`config.mk`:
```
export PLATFORM = ihp-sg13g2
export DESIGN_NAME = button_input
export DESIGN_NICKNAME = d
export VERILOG_FILES = /design/src/rtl/button_pkg.sv /design/src/rtl/button_debounce.sv /design/src/rtl/button_input.sv
export SDC_FILE = /design/constraint.sdc
export NUM_CORES = 1
export LEC_CHECK = 0
export ABC_AREA = 1
export BUFFER_PORTS_ARGS = -buffer_cell sg13g2_buf_4
export CORE_MARGIN = 22
export CORE_UTILIZATION = 52
export CTS_CLUSTER_SIZE = 7
export DETAILED_ROUTE_END_ITERATION = 8
export GPL_TIMING_DRIVEN = 0
export PLACE_DENSITY = 0.76
export SYNTH_ARGS = -nofsm -noshare
export SYNTH_HDL_FRONTEND = slang
export SYNTH_HIERARCHICAL = 1
export SYNTH_SLANG_ARGS = --single-unit
```
`constraint.sdc`:
```
create_clock -name clock -period 1.7 [get_ports clock]
set_input_delay 0.085 -clock clock [delete_from_list [all_inputs] [get_ports clock]]
set_output_delay 0.085 -clock clock [all_outputs]
set_load 0.1 [all_outputs]
```
`src/rtl/button_pkg.sv`:
```
// Shared constants and helpers for the player push-button input path.
// Pure compile-time content: no logic, no latency.
// No flow control here; see button_input for the event handshake.
package button_pkg;

  // Upper bound on player buttons; press_id is sized to index this many.
  localparam int MAX_BUTTONS = 8;
  localparam int ID_W        = 3;

  localparam int DEFAULT_DEBOUNCE_CYCLES = 500000;
  localparam int DEFAULT_SYNC_STAGES     = 2;

  // Counter must be able to hold DEBOUNCE_CYCLES itself.
  function automatic int cnt_width(input int cycles);
    return $clog2(cycles + 1);
  endfunction

endpackage

```
`src/rtl/button_debounce.sv`:
```
// Synchronizes and debounces one raw button; emits a one-cycle rise pulse on an accepted press.
// Latency: level/rise update SYNC_STAGES-1+DEBOUNCE_CYCLES edges after raw is first sampled.
// No backpressure: rise is a pulse and is not held.
//
// Ports:
//   clock, reset : system clock, asynchronous active-high reset
//   raw          : raw button pin, asynchronous to clock
//   level        : debounced level
//   rise         : one-cycle pulse, registered alongside level going 0->1
module button_debounce
  import button_pkg::*;
#(
  parameter int DEBOUNCE_CYCLES = DEFAULT_DEBOUNCE_CYCLES,
  parameter int SYNC_STAGES     = DEFAULT_SYNC_STAGES
) (
  input  logic clock,
  input  logic reset,
  input  logic raw,
  output logic level,
  output logic rise
);

  localparam int CW = cnt_width(DEBOUNCE_CYCLES);
  // Counter value at which the next differing cycle completes the count.
  localparam logic [CW-1:0] LAST = CW'(DEBOUNCE_CYCLES - 1);

  logic [SYNC_STAGES-1:0] sync;
  logic                   s;
  logic [CW-1:0]          cnt;

  assign s = sync[SYNC_STAGES-1];

  always_ff @(posedge clock or posedge reset) begin
    if (reset) begin
      sync  <= '0;
      cnt   <= '0;
      level <= 1'b0;
      rise  <= 1'b0;
    end else begin
      sync <= {sync[SYNC_STAGES-2:0], raw};
      rise <= 1'b0;
      if (s == level) begin
        // Any agreeing cycle (including a one-cycle bounce) restarts the count.
        cnt <= '0;
      end else if (cnt == LAST) begin
        level <= s;
        cnt   <= '0;
        rise  <= s;
      end else begin
        cnt <= cnt + CW'(1);
      end
    end
  end

endmodule

```
`src/rtl/button_input.sv`:
```
// Turns debounced button presses into single events held in a one-entry register.
// Latency: press_valid rises SYNC_STAGES+DEBOUNCE_CYCLES edges after raw is first sampled high.
// Backpressure: valid/ack; a press arriving while an unacked event is held is dropped and sets overrun.
//
// Ports:
//   clock, reset   : system clock, asynchronous active-high reset
//   buttons_raw    : raw button pins, active-high, asynchronous
//   ack            : consumer took the current event
//   press_valid    : an event is held
//   press_id       : index of the held press (zero-extended)
//   press_onehot   : one-hot of press_id, zero while press_valid is low
//   buttons_level  : debounced level of every button
//   overrun        : sticky, one or more presses were dropped
module button_input
  import button_pkg::*;
#(
  parameter int NUM_BUTTONS     = 4,
  parameter int DEBOUNCE_CYCLES = DEFAULT_DEBOUNCE_CYCLES,
  parameter int SYNC_STAGES     = DEFAULT_SYNC_STAGES
) (
  input  logic                   clock,
  input  logic                   reset,
  input  logic [NUM_BUTTONS-1:0] buttons_raw,
  input  logic                   ack,
  output logic                   press_valid,
  output logic [ID_W-1:0]        press_id,
  output logic [NUM_BUTTONS-1:0] press_onehot,
  output logic [NUM_BUTTONS-1:0] buttons_level,
  output logic                   overrun
);

  logic [NUM_BUTTONS-1:0] rise;
  logic [ID_W-1:0]        sel_id;
  logic [NUM_BUTTONS-1:0] sel_onehot;
  logic                   any_rise;
  logic                   multi_rise;
  logic                   load;

  for (genvar i = 0; i < NUM_BUTTONS; i++) begin : g_btn
    button_debounce #(
      .DEBOUNCE_CYCLES (DEBOUNCE_CYCLES),
      .SYNC_STAGES     (SYNC_STAGES)
    ) u_debounce (
      .clock (clock),
      .reset (reset),
      .raw   (buttons_raw[i]),
      .level (buttons_level[i]),
      .rise  (rise[i])
    );
  end

  // Lowest index wins when several presses land in the same cycle.
  always_comb begin
    sel_id = '0;
    for (int i = NUM_BUTTONS - 1; i >= 0; i--) begin
      if (rise[i]) sel_id = ID_W'(i);
    end
  end

  assign sel_onehot = NUM_BUTTONS'(1) << sel_id;
  assign any_rise   = |rise;
  // Clearing the lowest set bit leaves something only if a second press exists.
  assign multi_rise = |(rise & (rise - NUM_BUTTONS'(1)));
  assign load       = any_rise && (!press_valid || ack);

  always_ff @(posedge clock or posedge reset) begin
    if (reset) begin
      press_valid  <= 1'b0;
      press_id     <= '0;
      press_onehot <= '0;
      overrun      <= 1'b0;
    end else begin
      if (load) begin
        press_valid  <= 1'b1;
        press_id     <= sel_id;
        press_onehot <= sel_onehot;
      end else if (press_valid && ack) begin
        press_valid  <= 1'b0;
        press_onehot <= '0;
      end
      if ((any_rise && !load) || multi_rise) begin
        overrun <= 1'b1;
      end
    end
  end

endmodule

```
==> metrics.md, run 1 <==
| Metric | Value |
|---|---|
| Syn Nets | 497 |
| Final Instance Area | 9477 um2 |
| Total Power | 0.004625 W |
| CTS tree | built |
| Synth warn | 7 |
| Most common cell after layout, fill and taps aside | dfrbpq_1 |
| Metal3 wire length | 4930 um |
| IO buf count | 18 |
| R2R cell count | 13 |
| Die height | 168.9 um |
| DRC violation total after the first TritonRoute iteration | 177 |
| Slew Limit Fails | 0 |
| Routability Congestion | 0.4748 |
| Netlist cell types | 23 |
| Max-fanout violation count | 1 |
| WP data arrival | 1.80 ns |
| Maxcap violations | 0 |
| Final setup margin | 0.1110 ns |
| Total number of vias | 3493 |
| Max_slew headroom | 90.58% |
| Share of layout cells above drive strength 1 | 12.87% |
| CP most frequent cell | buf_1 |
| Area delta synth->final | 16.79% |
| Final setup viols | 0 |
| Reg2Reg Launch Point | g_btn[2].u_debounce/cnt[0] |
| Clk buf depth | 2 |
| Row cnt | 32 |
| Seq/Total Area, Yosys | 60.38% |
| Critical path class | flop to flop |
| Max H-tree Level | 4 |
| Reg-to-reg slack, setup | 0.11 ns |
| Worst-Margin Slew | 0.2361 ns |
| Antenna Nets Post-Route | 0 |
| Tap cells | 0 |
| Min-Delay Path Class | input port to asynchronous set/reset pin |
| Max Fclk | 629.3 MHz |
| Final period util | 93.47% |
| CP endpoint kind | flop |
| Seq cells post-synth | 100 |
| Top Metal Used | Metal4 |
| GR Util All Layers | 5.878% |
| Setup crit start kind | flop |
| DRT Pass-1 Iters | 4 |
| Clk pin slew, worst setup/hold paths | 0.04 ns |
| Worst-skew pair later-pin latency | 0.34 ns |
| Core ar. | 15100 um2 |
| Mapped Avg Cell Area | 16.56 um2 |
| Outcome | finished, violations left |
| Hold Violations, Final | 0 |
| Synth Cell Area | 8114 um2 |
| Setup TNS Final | 0 ns |
| Grt total ovfl | 0 |
| Footprint of the multi-input gates | 2778 um2 |
| DIE AREA | 28530 um2 |
| Max incr delay on CP | 0.20 ns |
| Sequential cell area | 4910 um2 |
| CP required | 1.91 ns |
| Final #Nets | 611 |
| I/O pin cnt | 20 |
| Post-placement setup slack | -0.1196 ns |
| Largest net degree at the start of global routing | 17 |
| Maximum VDD drop | 12030 uV |
| DR vias/cell | 5.689 |
| Antenna violations before repair | 0 |
| DP Wirelength | 8644 um |
| Unrepaired setup endpoints after global routing | true |
| Slowest cell on the critical path | dfrbpq_2 |
| Root buf cell | buf_4 |
| Starting density of the core | 53.75% |
| # DRC | 0 |
| Leak | 403.1 nW |
| Clock skew | 0.005033 ns |
| Fill cell count | 757 |
| WHS | 0.1123 ns |
| Power Dens Cells | 488.1 nW/um2 |
| Inserted Clock Buffers | 17 |
| Routed WL per cell | 19.82 um |
| Metal2 WL | 6933 um |
| Max FO, Critical Path | 4 |
| Mapped Cells | 490 |
| Number of global-route vias before repair | 3483 |
| First-pass GRT wire length | 19760 um |
| Clock sink count | 100 |
| Failing checks | fanout limit |
| Commonest cells after routing, fill and taps aside | 94 x dfrbpq_1, 86 x inv_1, 85 x nor2_1 |
| Min cycle time layout | 1.589 ns |
| RR Endpoint | g_btn[2].u_debounce/cnt[10] |
| Routed length on Metal4 | 308 um |
| Die X | 168.9 um |
| DRT Wirelength | 12170 um |
| ANT cells | 0 |
| Cell area after placement | 8520 um2 |
| Worst path cell trace | nand3_1, nor3_2, nand4_1, nor3_2, buf_1, buf_1, buf_1, buf_1, buf_1, buf_1, buf_1, nor2_1, nor3_1 |
repair_timing:
action                     4_1_cts  5_1_grt
setup buffers                   21       31
hold buffers                     5        0
resized for setup                0       15
setup endpoints to repair       13       23
hold endpoints to repair         5        0
pin swaps                       14       23
area by class of cell:
class | instances | area share (%)
repair buffers | 95 | 9.190
tie cells | 1 | 0.07658
multi-input cells | 308 | 29.31
plain buffers | 5 | 0.3829
clock inverters | 12 | 0.6893
flip-flops and latches | 100 | 51.81
clock buffers | 17 | 4.136
inverters | 76 | 4.404
synthesized netlist by cell type:
library cell  instances  share of area, %
a21oi_1               1              0.11
nand2_1              60               5.4
and2_1                4              0.45
tielo                 1             0.089
buf_1                 5              0.45
and3_1                4              0.63
xor2_1                4              0.72
nor2_2                3              0.40
nor2_1               88               7.9
dfrbpq_1            100                60
inv_2                 2              0.18
nand4_1              21               2.8
nor4_1                8               1.1
nand2_2               2              0.27
nor2b_2               4              0.63
inv_1                74               5.0
nand2b_2              4              0.72
nand2b_1              6              0.67
nor3_2               13               2.6
nor3_1               56               6.3
nand3_1              13               1.5
nor2b_1              12               1.3
o21ai_1               5              0.56
per-stage QoR:
step	utilization, %	cells
6_report	62.78	614
4_1_cts	61.03	583
3_3_place_gp	55.48	508
2_1_floorplan	-	490
5_1_grt	62.78	614
3_5_place_dp	56.44	528
per-layer routing:
layer   global-route usage (%)  vias up
Metal1                       -     1886
Metal2                   15.63     1555
Metal3                   8.604       52
Metal4                  0.1270        0
Metal5                       0        -
kinds of logic (layout without fill, tap and decap cells):
logic type             count (synthesis)  in the layout  share of synthesized area [%]
AND/OR/NAND/NOR                      298            298                          32.56
flip-flops                           100            100                          60.38
XOR/XNOR                               4              4                         0.7156
AO/OA/AOI/OAI                          6              6                         0.6708
other                                  1              1                        0.08945
buffers and inverters                 81            205                          5.590
power by group:
group | internal [W] | switching [W]
Clock | 0.000731 | 0.000573
Combinational | 0.0000359 | 0.0000729
Sequential | 0.00320 | 0.0000114
Total | 0.00397 | 0.000657
flip-flops by register name (all words and copies together) (netlist names):
name	cells
g_btn.u_debounce/cnt	76
g_btn.u_debounce/sync	8
g_btn.u_debounce/level	4
g_btn.u_debounce/rise	4
press_onehot	4
press_id	2
overrun	1
press_valid	1
worst max-delay path: cells and delay by family, from the launching register on:
kind	cells	cell delay, ns
simple gates	6	0.76
buf+inv	7	0.50
flops	1	0.20
worst max-delay path by stage:
stage / from / endpoint
global route: g_btn[3].u_debounce/cnt[0] / g_btn[3].u_debounce/cnt[17]
global placement: g_btn[1].u_debounce/cnt[0] / g_btn[1].u_debounce/cnt[18]
detailed placement: g_btn[3].u_debounce/cnt[0] / g_btn[3].u_debounce/cnt[18]
finish: g_btn[2].u_debounce/cnt[0] / g_btn[2].u_debounce/cnt[10]
floorplan: g_btn[0].u_debounce/cnt[1] / g_btn[0].u_debounce/cnt[18]
CTS: g_btn[2].u_debounce/cnt[0] / g_btn[2].u_debounce/cnt[16]
Note: power is estimated with default switching activity, not from simulation.
==> run 2, diff against run 1 <==
--- a/config.mk
+++ b/config.mk
@@ -7,12 +7,14 @@
 export LEC_CHECK = 0
 export ABC_AREA = 1
 export BUFFER_PORTS_ARGS = -buffer_cell sg13g2_buf_4
+export CELL_PAD_IN_SITES_DETAIL_PLACEMENT = 0
+export CELL_PAD_IN_SITES_GLOBAL_PLACEMENT = 1
 export CORE_MARGIN = 22
-export CORE_UTILIZATION = 52
+export CORE_UTILIZATION = 49
 export CTS_CLUSTER_SIZE = 7
 export DETAILED_ROUTE_END_ITERATION = 8
 export GPL_TIMING_DRIVEN = 0
-export PLACE_DENSITY = 0.76
+export PLACE_DENSITY = 0.86
 export SYNTH_ARGS = -nofsm -noshare
 export SYNTH_HDL_FRONTEND = slang
 export SYNTH_HIERARCHICAL = 1
==> metrics.md, run 2 (synthesized netlist as in run 1, its figures left out) <==
| Metric | Value |
|---|---|
| Max FO, Critical Path | 4 (unchanged) |
| Total number of vias | 3431 (was 3493) |
| Die X | 172.7 um (was 168.9 um) |
| CP endpoint kind | flop (unchanged) |
| DIE AREA | 29820 um2 (was 28530 um2) |
| Final Util | 58.78% (was 62.78%) |
| Max_slew headroom | 90.78% (was 90.58%) |
| Top flop regs | g_btn.u_debounce/cnt x76, g_btn.u_debounce/sync x8 (unchanged) |
| Metal2 WL | 6380 um (was 6933 um) |
| Routed length on Metal4 | 177 um (was 308 um) |
| First-pass GRT wire length | 19700 um (was 19760 um) |
| Routability Congestion | 0.4690 (was 0.4748) |
| Clk pin slew, worst setup/hold paths | 0.04 ns (about the same) |
| Max incr delay on CP | 0.21 ns (was 0.20 ns) |
| Outcome | finished, violations left (unchanged) |
| Placed insts | 527 (was 528) |
| Inserted Clock Buffers | 17 (unchanged) |
| Min-Delay Path Class | input port to flop (was input port to asynchronous set/reset pin) |
| CP most frequent cell | nor3_2 (was buf_1) |
| Max-fanout violation count | 1 (unchanged) |
| Maximum VDD drop | 7393 uV (was 12030 uV) |
| Most common cell after layout, fill and taps aside | dfrbpq_1 (unchanged) |
| Cell area after placement | 8513 um2 (was 8520 um2) |
| CTS tree | built (unchanged) |
| Power Dens Cells | 491.8 nW/um2 (was 488.1 nW/um2) |
| Metal3 wire length | 4997 um (was 4930 um) |
| Final period util | 93.68% (was 93.47%) |
| CP top delay family | simple AND/OR/NAND/NOR gates (unchanged) |
| Top reg by flops | g_btn.u_debounce/cnt (unchanged) |
| Antenna Nets Post-Route | 0 (unchanged) |
| Worst-skew pair later-pin latency | 0.33 ns (was 0.34 ns) |
| Number of flip-flops in the largest register | 76 (unchanged) |
| Clock sink count | 100 (unchanged) |
| Max H-tree Level | 4 (unchanged) |
| Setup TNS Final | 0 ns (unchanged) |
| WP data arrival | 1.80 ns (about the same) |
| Worst-Margin Slew | 0.2312 ns (was 0.2361 ns) |
| Maxcap violations | 0 (unchanged) |
| Max Fclk | 627.9 MHz (was 629.3 MHz) |
| Hold path cells | 4 |
| Failing checks | fanout limit (unchanged) |
| Die height | 172.7 um (was 168.9 um) |
| DRC violation total after the first TritonRoute iteration | 154 (was 177) |
| Top Metal Used | Metal4 (unchanged) |
| DRT Wirelength | 11560 um (was 12170 um) |
| Number of global-route vias before repair | 3513 (was 3483) |
| Final setup viols | 0 (unchanged) |
| Commonest cells after routing, fill and taps aside | 94 x dfrbpq_1, 87 x nor2_1, 86 x inv_1 (was 94 x dfrbpq_1, 86 x inv_1, 85 x nor2_1) |
| Slowest cell on the critical path | nand4_1 (was dfrbpq_2) |
| ANT cells | 0 (unchanged) |
| Antenna violations before repair | 0 (unchanged) |
| Setup crit start kind | flop (unchanged) |
| Largest net degree at the start of global routing | 17 (unchanged) |
| Grt total ovfl | 0 (unchanged) |
| Area delta synth->final | 15.81% (was 16.79%) |
| Core ar. | 15990 um2 (was 15100 um2) |
| Unrepaired setup endpoints after global routing | true (unchanged) |
| Post-layout instance count excluding filler cells | 606 (was 614) |
| Row cnt | 33 (was 32) |
| Final #Nets | 603 (was 611) |
| Clock skew | 0.004104 ns (was 0.005033 ns) |
| GR Util All Layers | 5.659% (was 5.878%) |
| Worst path cell trace | nand3_1, nor3_2, nand4_1, nor3_2, nand4_1, nor3_2, buf_2, and2_1, nor2_1, nor2_1 (was nand3_1, nor3_2, nand4_1, nor3_2, buf_1, buf_1, buf_1, buf_1, buf_1, buf_1, buf_1, nor2_1, nor3_1) |
| IO buf count | 18 (unchanged) |
| Final Instance Area | 9397 um2 (was 9477 um2) |
| DP Wirelength | 8407 um (was 8644 um) |
| Min cycle time layout | 1.593 ns (was 1.589 ns) |
| Leak | 459.6 nW (was 403.1 nW) |
| Share of layout cells above drive strength 1 | 12.54% (was 12.87%) |
| Total stage count of the critical path | 10 (was 13) |
| Tap cells | 0 (unchanged) |
| Total Power | 0.004622 W (was 0.004625 W) |
| # DRC | 0 (unchanged) |
| CP required | 1.91 ns (about the same) |
| Routed WL per cell | 19.07 um (was 19.82 um) |
| Critical path class | flop to flop (unchanged) |
| Starting density of the core | 50.75% (was 53.75%) |
| DR vias/cell | 5.662 (was 5.689) |
| Clk buf depth | 2 (unchanged) |
| R2R cell count | 10 (was 13) |
| CP Buf/Inv Count | 1 (was 7) |
| I/O pin cnt | 20 (unchanged) |
| Slew Limit Fails | 0 (unchanged) |
| Root buf cell | buf_4 (unchanged) |
| Hold Violations, Final | 0 (unchanged) |
| DRT Pass-1 Iters | 4 (unchanged) |
==> run 2: changes by cell type in the layout (fill, tap and decap cells not counted) <==
cell and change:
nand2_1 +2, nor2_1 +2, and2_2 -1, and2_1 +1, dlygate4sd3_1 -1, nand2_2 -2, nor2_2 -2, buf_2 +2
buf_1 -9
==> run 2: final cells by class <==
class / instances / area, um2
multi-input cells: 308 / 2762
inverters: 76 / 417.3
clock inverters: 12 / 65.32
plain buffers: 5 / 36.29
repair buffers: 87 / 807.4
clock buffers: 17 / 391.9
tie cells: 1 / 7.258
flip-flops and latches: 100 / 4910
fillers: 841 / 6590
==> run 2: power by group <==
group | internal, W | total [W] | switching, W
sequential | 0.00320 | 0.00321 | 0.0000113
clock | 0.000731 | 0.00130 | 0.000572
combinational | 0.0000343 | 0.000106 | 0.0000719
total | 0.00397 | 0.00462 | 0.000655
==> run 2: what timing repair did <==
action / CTS / global route
gates resized for setup: 0 / 9
hold buffers: 4 / 0
pin swaps: 14 / 25
hold endpoints to repair: 4 / 0
setup buffers: 22 / 24
endpoints found under the setup margin: 13 / 21
==> run 2: worst reg2reg max path, stage delays in order (launching register included) <==
cell	delay (ns)
dfrbpq_2	0.19
nand3_1	0.15
nor3_2	0.13
nand4_1	0.16
nor3_2	0.17
nand4_1	0.21
nor3_2	0.16
buf_2	0.12
and2_1	0.09
nor2_1	0.04
nor2_1	0.05
==> run 2: through the flow <==
step / setup slack [ns] / hold WS (ns)
after global routing: -0.03118 / 0.003994
after floorplan: 0.2138 / 0.1172
after CTS: 0.005783 / 0.0001827
after global placement: -0.03526 / 0.1775
final: 0.1075 / 0.01652
after detailed placement: -0.1275 / 0.1780
==> run 2: worst paths after layout <==
path	to	slack (ns)	startpoint
setup / recovery	g_btn[3].u_debounce/cnt[16]	0.11	g_btn[3].u_debounce/cnt[1]
hold / removal	press_valid	0.02	ack
setup reg to reg	g_btn[3].u_debounce/cnt[16]	0.11	g_btn[3].u_debounce/cnt[1]
hold reg to reg	g_btn[1].u_debounce/sync[1]	0.19	g_btn[1].u_debounce/sync[0]
max in group asynchronous	g_btn[3].u_debounce/cnt[5]	1.17	reset
min in group asynchronous	g_btn[0].u_debounce/cnt[6]	0.13	reset
==> run 2: per-layer routing <==
metal	up-vias	global-route usage (%)
Metal1	1883	-
Metal2	1517	13.97
Metal3	31	9.208
Metal4	0	0
Metal5	-	0
==> run 3, diff against run 2 <==
--- a/config.mk
+++ b/config.mk
@@ -10,11 +10,11 @@
 export CELL_PAD_IN_SITES_DETAIL_PLACEMENT = 0
 export CELL_PAD_IN_SITES_GLOBAL_PLACEMENT = 1
 export CORE_MARGIN = 22
-export CORE_UTILIZATION = 49
-export CTS_CLUSTER_SIZE = 7
+export CORE_UTILIZATION = 52
+export CTS_CLUSTER_SIZE = 4
 export DETAILED_ROUTE_END_ITERATION = 8
 export GPL_TIMING_DRIVEN = 0
-export PLACE_DENSITY = 0.86
+export PLACE_DENSITY = 0.9
 export SYNTH_ARGS = -nofsm -noshare
 export SYNTH_HDL_FRONTEND = slang
 export SYNTH_HIERARCHICAL = 1
==> constraint.sdc (replaced) <==
create_clock -name clock -period 2 [get_ports clock]
set_input_delay 0.1 -clock clock [delete_from_list [all_inputs] [get_ports clock]]
set_output_delay 0.1 -clock clock [all_outputs]
set_load 0.02 [all_outputs]
==> metrics.md, run 3 (synthesized netlist as in run 1, its figures left out) <==
| Metric | Value |
|---|---|
| # DRC | 0 (unchanged) |
| I/O pin cnt | 20 (unchanged) |
| Routed WL per cell | 20.63 um (was 19.07 um) |
| First-pass GRT wire length | 19910 um (was 19700 um) |
| DIE AREA | 28530 um2 (was 29820 um2) |
| Maxcap violations | 0 (unchanged) |
| CP most frequent cell | nor3_2 (unchanged) |
| Die height | 168.9 um (was 172.7 um) |
| Routability Congestion | 0.4829 (was 0.4690) |
| Final Util | 60.31% (was 58.78%) |
| CTS tree | built (unchanged) |
| IO buf count | 18 (unchanged) |
| CP Buf/Inv Count | 0 (was 1) |
| Post-layout instance count excluding filler cells | 569 (was 606) |
| CP required | 2.22 ns (was 1.91 ns) |
| DRT Pass-1 Iters | 4 (unchanged) |
| Antenna violations before repair | 0 (unchanged) |
| Max FO, Critical Path | 5 (was 4) |
| Maximum VDD drop | 8421 uV (was 7393 uV) |
| Setup crit start kind | flop (unchanged) |
| Die X | 168.9 um (was 172.7 um) |
| Hold Violations, Final | 0 (unchanged) |
| Unrepaired setup endpoints after global routing | true (unchanged) |
| ANT cells | 0 (unchanged) |
| Row cnt | 32 (was 33) |
| CP endpoint kind | flop (unchanged) |
| Final period util | 91.96% (was 93.68%) |
| DRT Wirelength | 11740 um (was 11560 um) |
| Clk buf depth | 2 (unchanged) |
| Slowest cell on the critical path | nand4_1 (unchanged) |
| Most common cell after layout, fill and taps aside | dfrbpq_1 (unchanged) |
| Power Dens Cells | 431.2 nW/um2 (was 491.8 nW/um2) |
| Final #Nets | 566 (was 603) |
| WHS | 0.02178 ns (was 0.01652 ns) |
| Clk pin slew, worst setup/hold paths | 0.04 ns (about the same) |
| Number of global-route vias before repair | 3430 (was 3513) |
| Leak | 420.3 nW (was 459.6 nW) |
| Slew Limit Fails | 0 (unchanged) |
| Top reg by flops | g_btn.u_debounce/cnt (unchanged) |
| Top flop regs | g_btn.u_debounce/cnt x76, g_btn.u_debounce/sync x8 (unchanged) |
| Max Fclk | 543.7 MHz (was 627.9 MHz) |
| Total number of vias | 3337 (was 3431) |
| Inserted Clock Buffers | 17 (unchanged) |
| DRC violation total after the first TritonRoute iteration | 121 (was 154) |
| Largest net degree at the start of global routing | 17 (unchanged) |
| Min-Delay Path Class | input port to flop (unchanged) |
| Tap cells | 0 (unchanged) |
| DP Wirelength | 8755 um (was 8407 um) |
| Worst-Margin Slew | 0.2411 ns (was 0.2312 ns) |
| Grt total ovfl | 0 (unchanged) |
| Commonest cells after routing, fill and taps aside | 100 x dfrbpq_1, 88 x nor2_1, 86 x inv_1 (was 94 x dfrbpq_1, 87 x nor2_1, 86 x inv_1) |
| Number of flip-flops in the largest register | 76 (unchanged) |
| Starting density of the core | 53.75% (was 50.75%) |
| Min cycle time layout | 1.839 ns (was 1.593 ns) |
| Worst path cell trace | nand3_1, nor3_2, nand4_1, nor3_2, nand4_1, nor3_2, nand3_1, nand2b_2, nor2b_2 (was nand3_1, nor3_2, nand4_1, nor3_2, nand4_1, nor3_2, buf_2, and2_1, nor2_1, nor2_1) |
| Share of layout cells above drive strength 1 | 11.42% (was 12.54%) |
| Root buf cell | buf_4 (unchanged) |
| Final setup viols | 0 (unchanged) |
| Failing checks | fanout limit (unchanged) |
| GR Util All Layers | 5.878% (was 5.659%) |
| Setup TNS Final | 0 ns (unchanged) |
| Max incr delay on CP | 0.25 ns (was 0.21 ns) |
| Clock sink count | 100 (unchanged) |
| Max H-tree Level | 4 (unchanged) |
| Clock skew | 0.004696 ns (was 0.004104 ns) |
| Placed insts | 527 (unchanged) |
| Max-fanout violation count | 1 (unchanged) |
| CP top delay family | simple AND/OR/NAND/NOR gates (unchanged) |
| Area delta synth->final | 12.21% (was 15.81%) |
| Worst-skew pair later-pin latency | 0.34 ns (was 0.33 ns) |
| Core ar. | 15100 um2 (was 15990 um2) |
| Antenna Nets Post-Route | 0 (unchanged) |
| Outcome | finished, violations left (unchanged) |
| DR vias/cell | 5.865 (was 5.662) |
| WP data arrival | 2.06 ns (was 1.80 ns) |
| Max_slew headroom | 90.38% (was 90.78%) |
| Critical path class | flop to flop (unchanged) |
-- run 3: changes by cell type in the layout (fill, tap and decap cells not counted), moves of 3 or more --
cell      before  now
buf_1         65   31
buf_2          5    2
dfrbpq_1      94  100
dfrbpq_2       6    0
-- run 3: final cells by class --
type	instances	area (um2)
plain buffers	5	36.29
clock buffers	17	391.9
clock inverters	12	65.32
fillers	783	5991
inverters	76	417.3
multi-input cells	308	2754
flip-flops and latches	100	4899
tie cells	1	7.258
repair buffers	50	533.4
-- run 3: metal layers --
| metal | global-route usage [%] | wire length (um) | part of all wire [%] | vias up |
|---|---|---|---|---|
| Metal5 | 0 | 0 | 0 | - |
| Metal4 | 0.03175 | 149 | 1.3 | 0 |
| Metal3 | 8.811 | 4935 | 42 | 34 |
| Metal2 | 15.46 | 6652 | 57 | 1499 |
| Metal1 | - | - | - | 1804 |
-- run 3: worst reg2reg max path: stages (launching register included) --
cell and delay [ns]:
dfrbpq_1 0.21, nand3_1 0.15, nor3_2 0.19, nand4_1 0.25, nor3_2 0.18, nand4_1 0.23, nor3_2 0.19, nand3_1 0.17
nand2b_2 0.05, nor2b_2 0.10
-- run 3: path summary, 6_finish.rpt --
path	startpoint	to	slack [ns]	cells after the start
worst max-delay path	g_btn[2].u_debounce/cnt[0]	g_btn[2].u_debounce/cnt[18]	0.16	9
worst min-delay path	ack	press_valid	0.02	4
worst max register to register	g_btn[2].u_debounce/cnt[0]	g_btn[2].u_debounce/cnt[18]	0.16	9
worst min register to register	g_btn[0].u_debounce/sync[0]	g_btn[0].u_debounce/sync[1]	0.19	0
max in group asynchronous	reset	g_btn[1].u_debounce/cnt[12]	1.55	4
min in group asynchronous	reset	g_btn[0].u_debounce/sync[1]	0.13	3
-- run 3: power by group --
| part | total [W] | switching (W) | internal (W) |
|---|---|---|---|
| clock | 0.00112 | 0.000493 | 0.000622 |
| sequential | 0.00273 | 0.0000102 | 0.00272 |
| combinational | 0.0000826 | 0.0000549 | 0.0000277 |
| total | 0.00393 | 0.000558 | 0.00337 |
-- run 3: metrics by stage --
step                setup slack [ns]  cell area, um2  total power [W]
global route                -0.03841            9105         0.004031
CTS                           0.1403            9036         0.003945
detailed placement            0.1582            8513         0.002837
finish                        0.1607            9105         0.003926
floorplan                     0.5138            8114         0.002801
global placement              0.2837            8375         0.002826
-- run 3: what timing repair did --
| action | 4_1_cts | 5_1_grt |
|---|---|---|
| resized for setup | 0 | 0 |
| hold buffers | 4 | 0 |
| setup buffers | 0 | 9 |
| endpoints found under the setup margin | 0 | 6 |
| endpoints found under the hold margin | 4 | 0 |
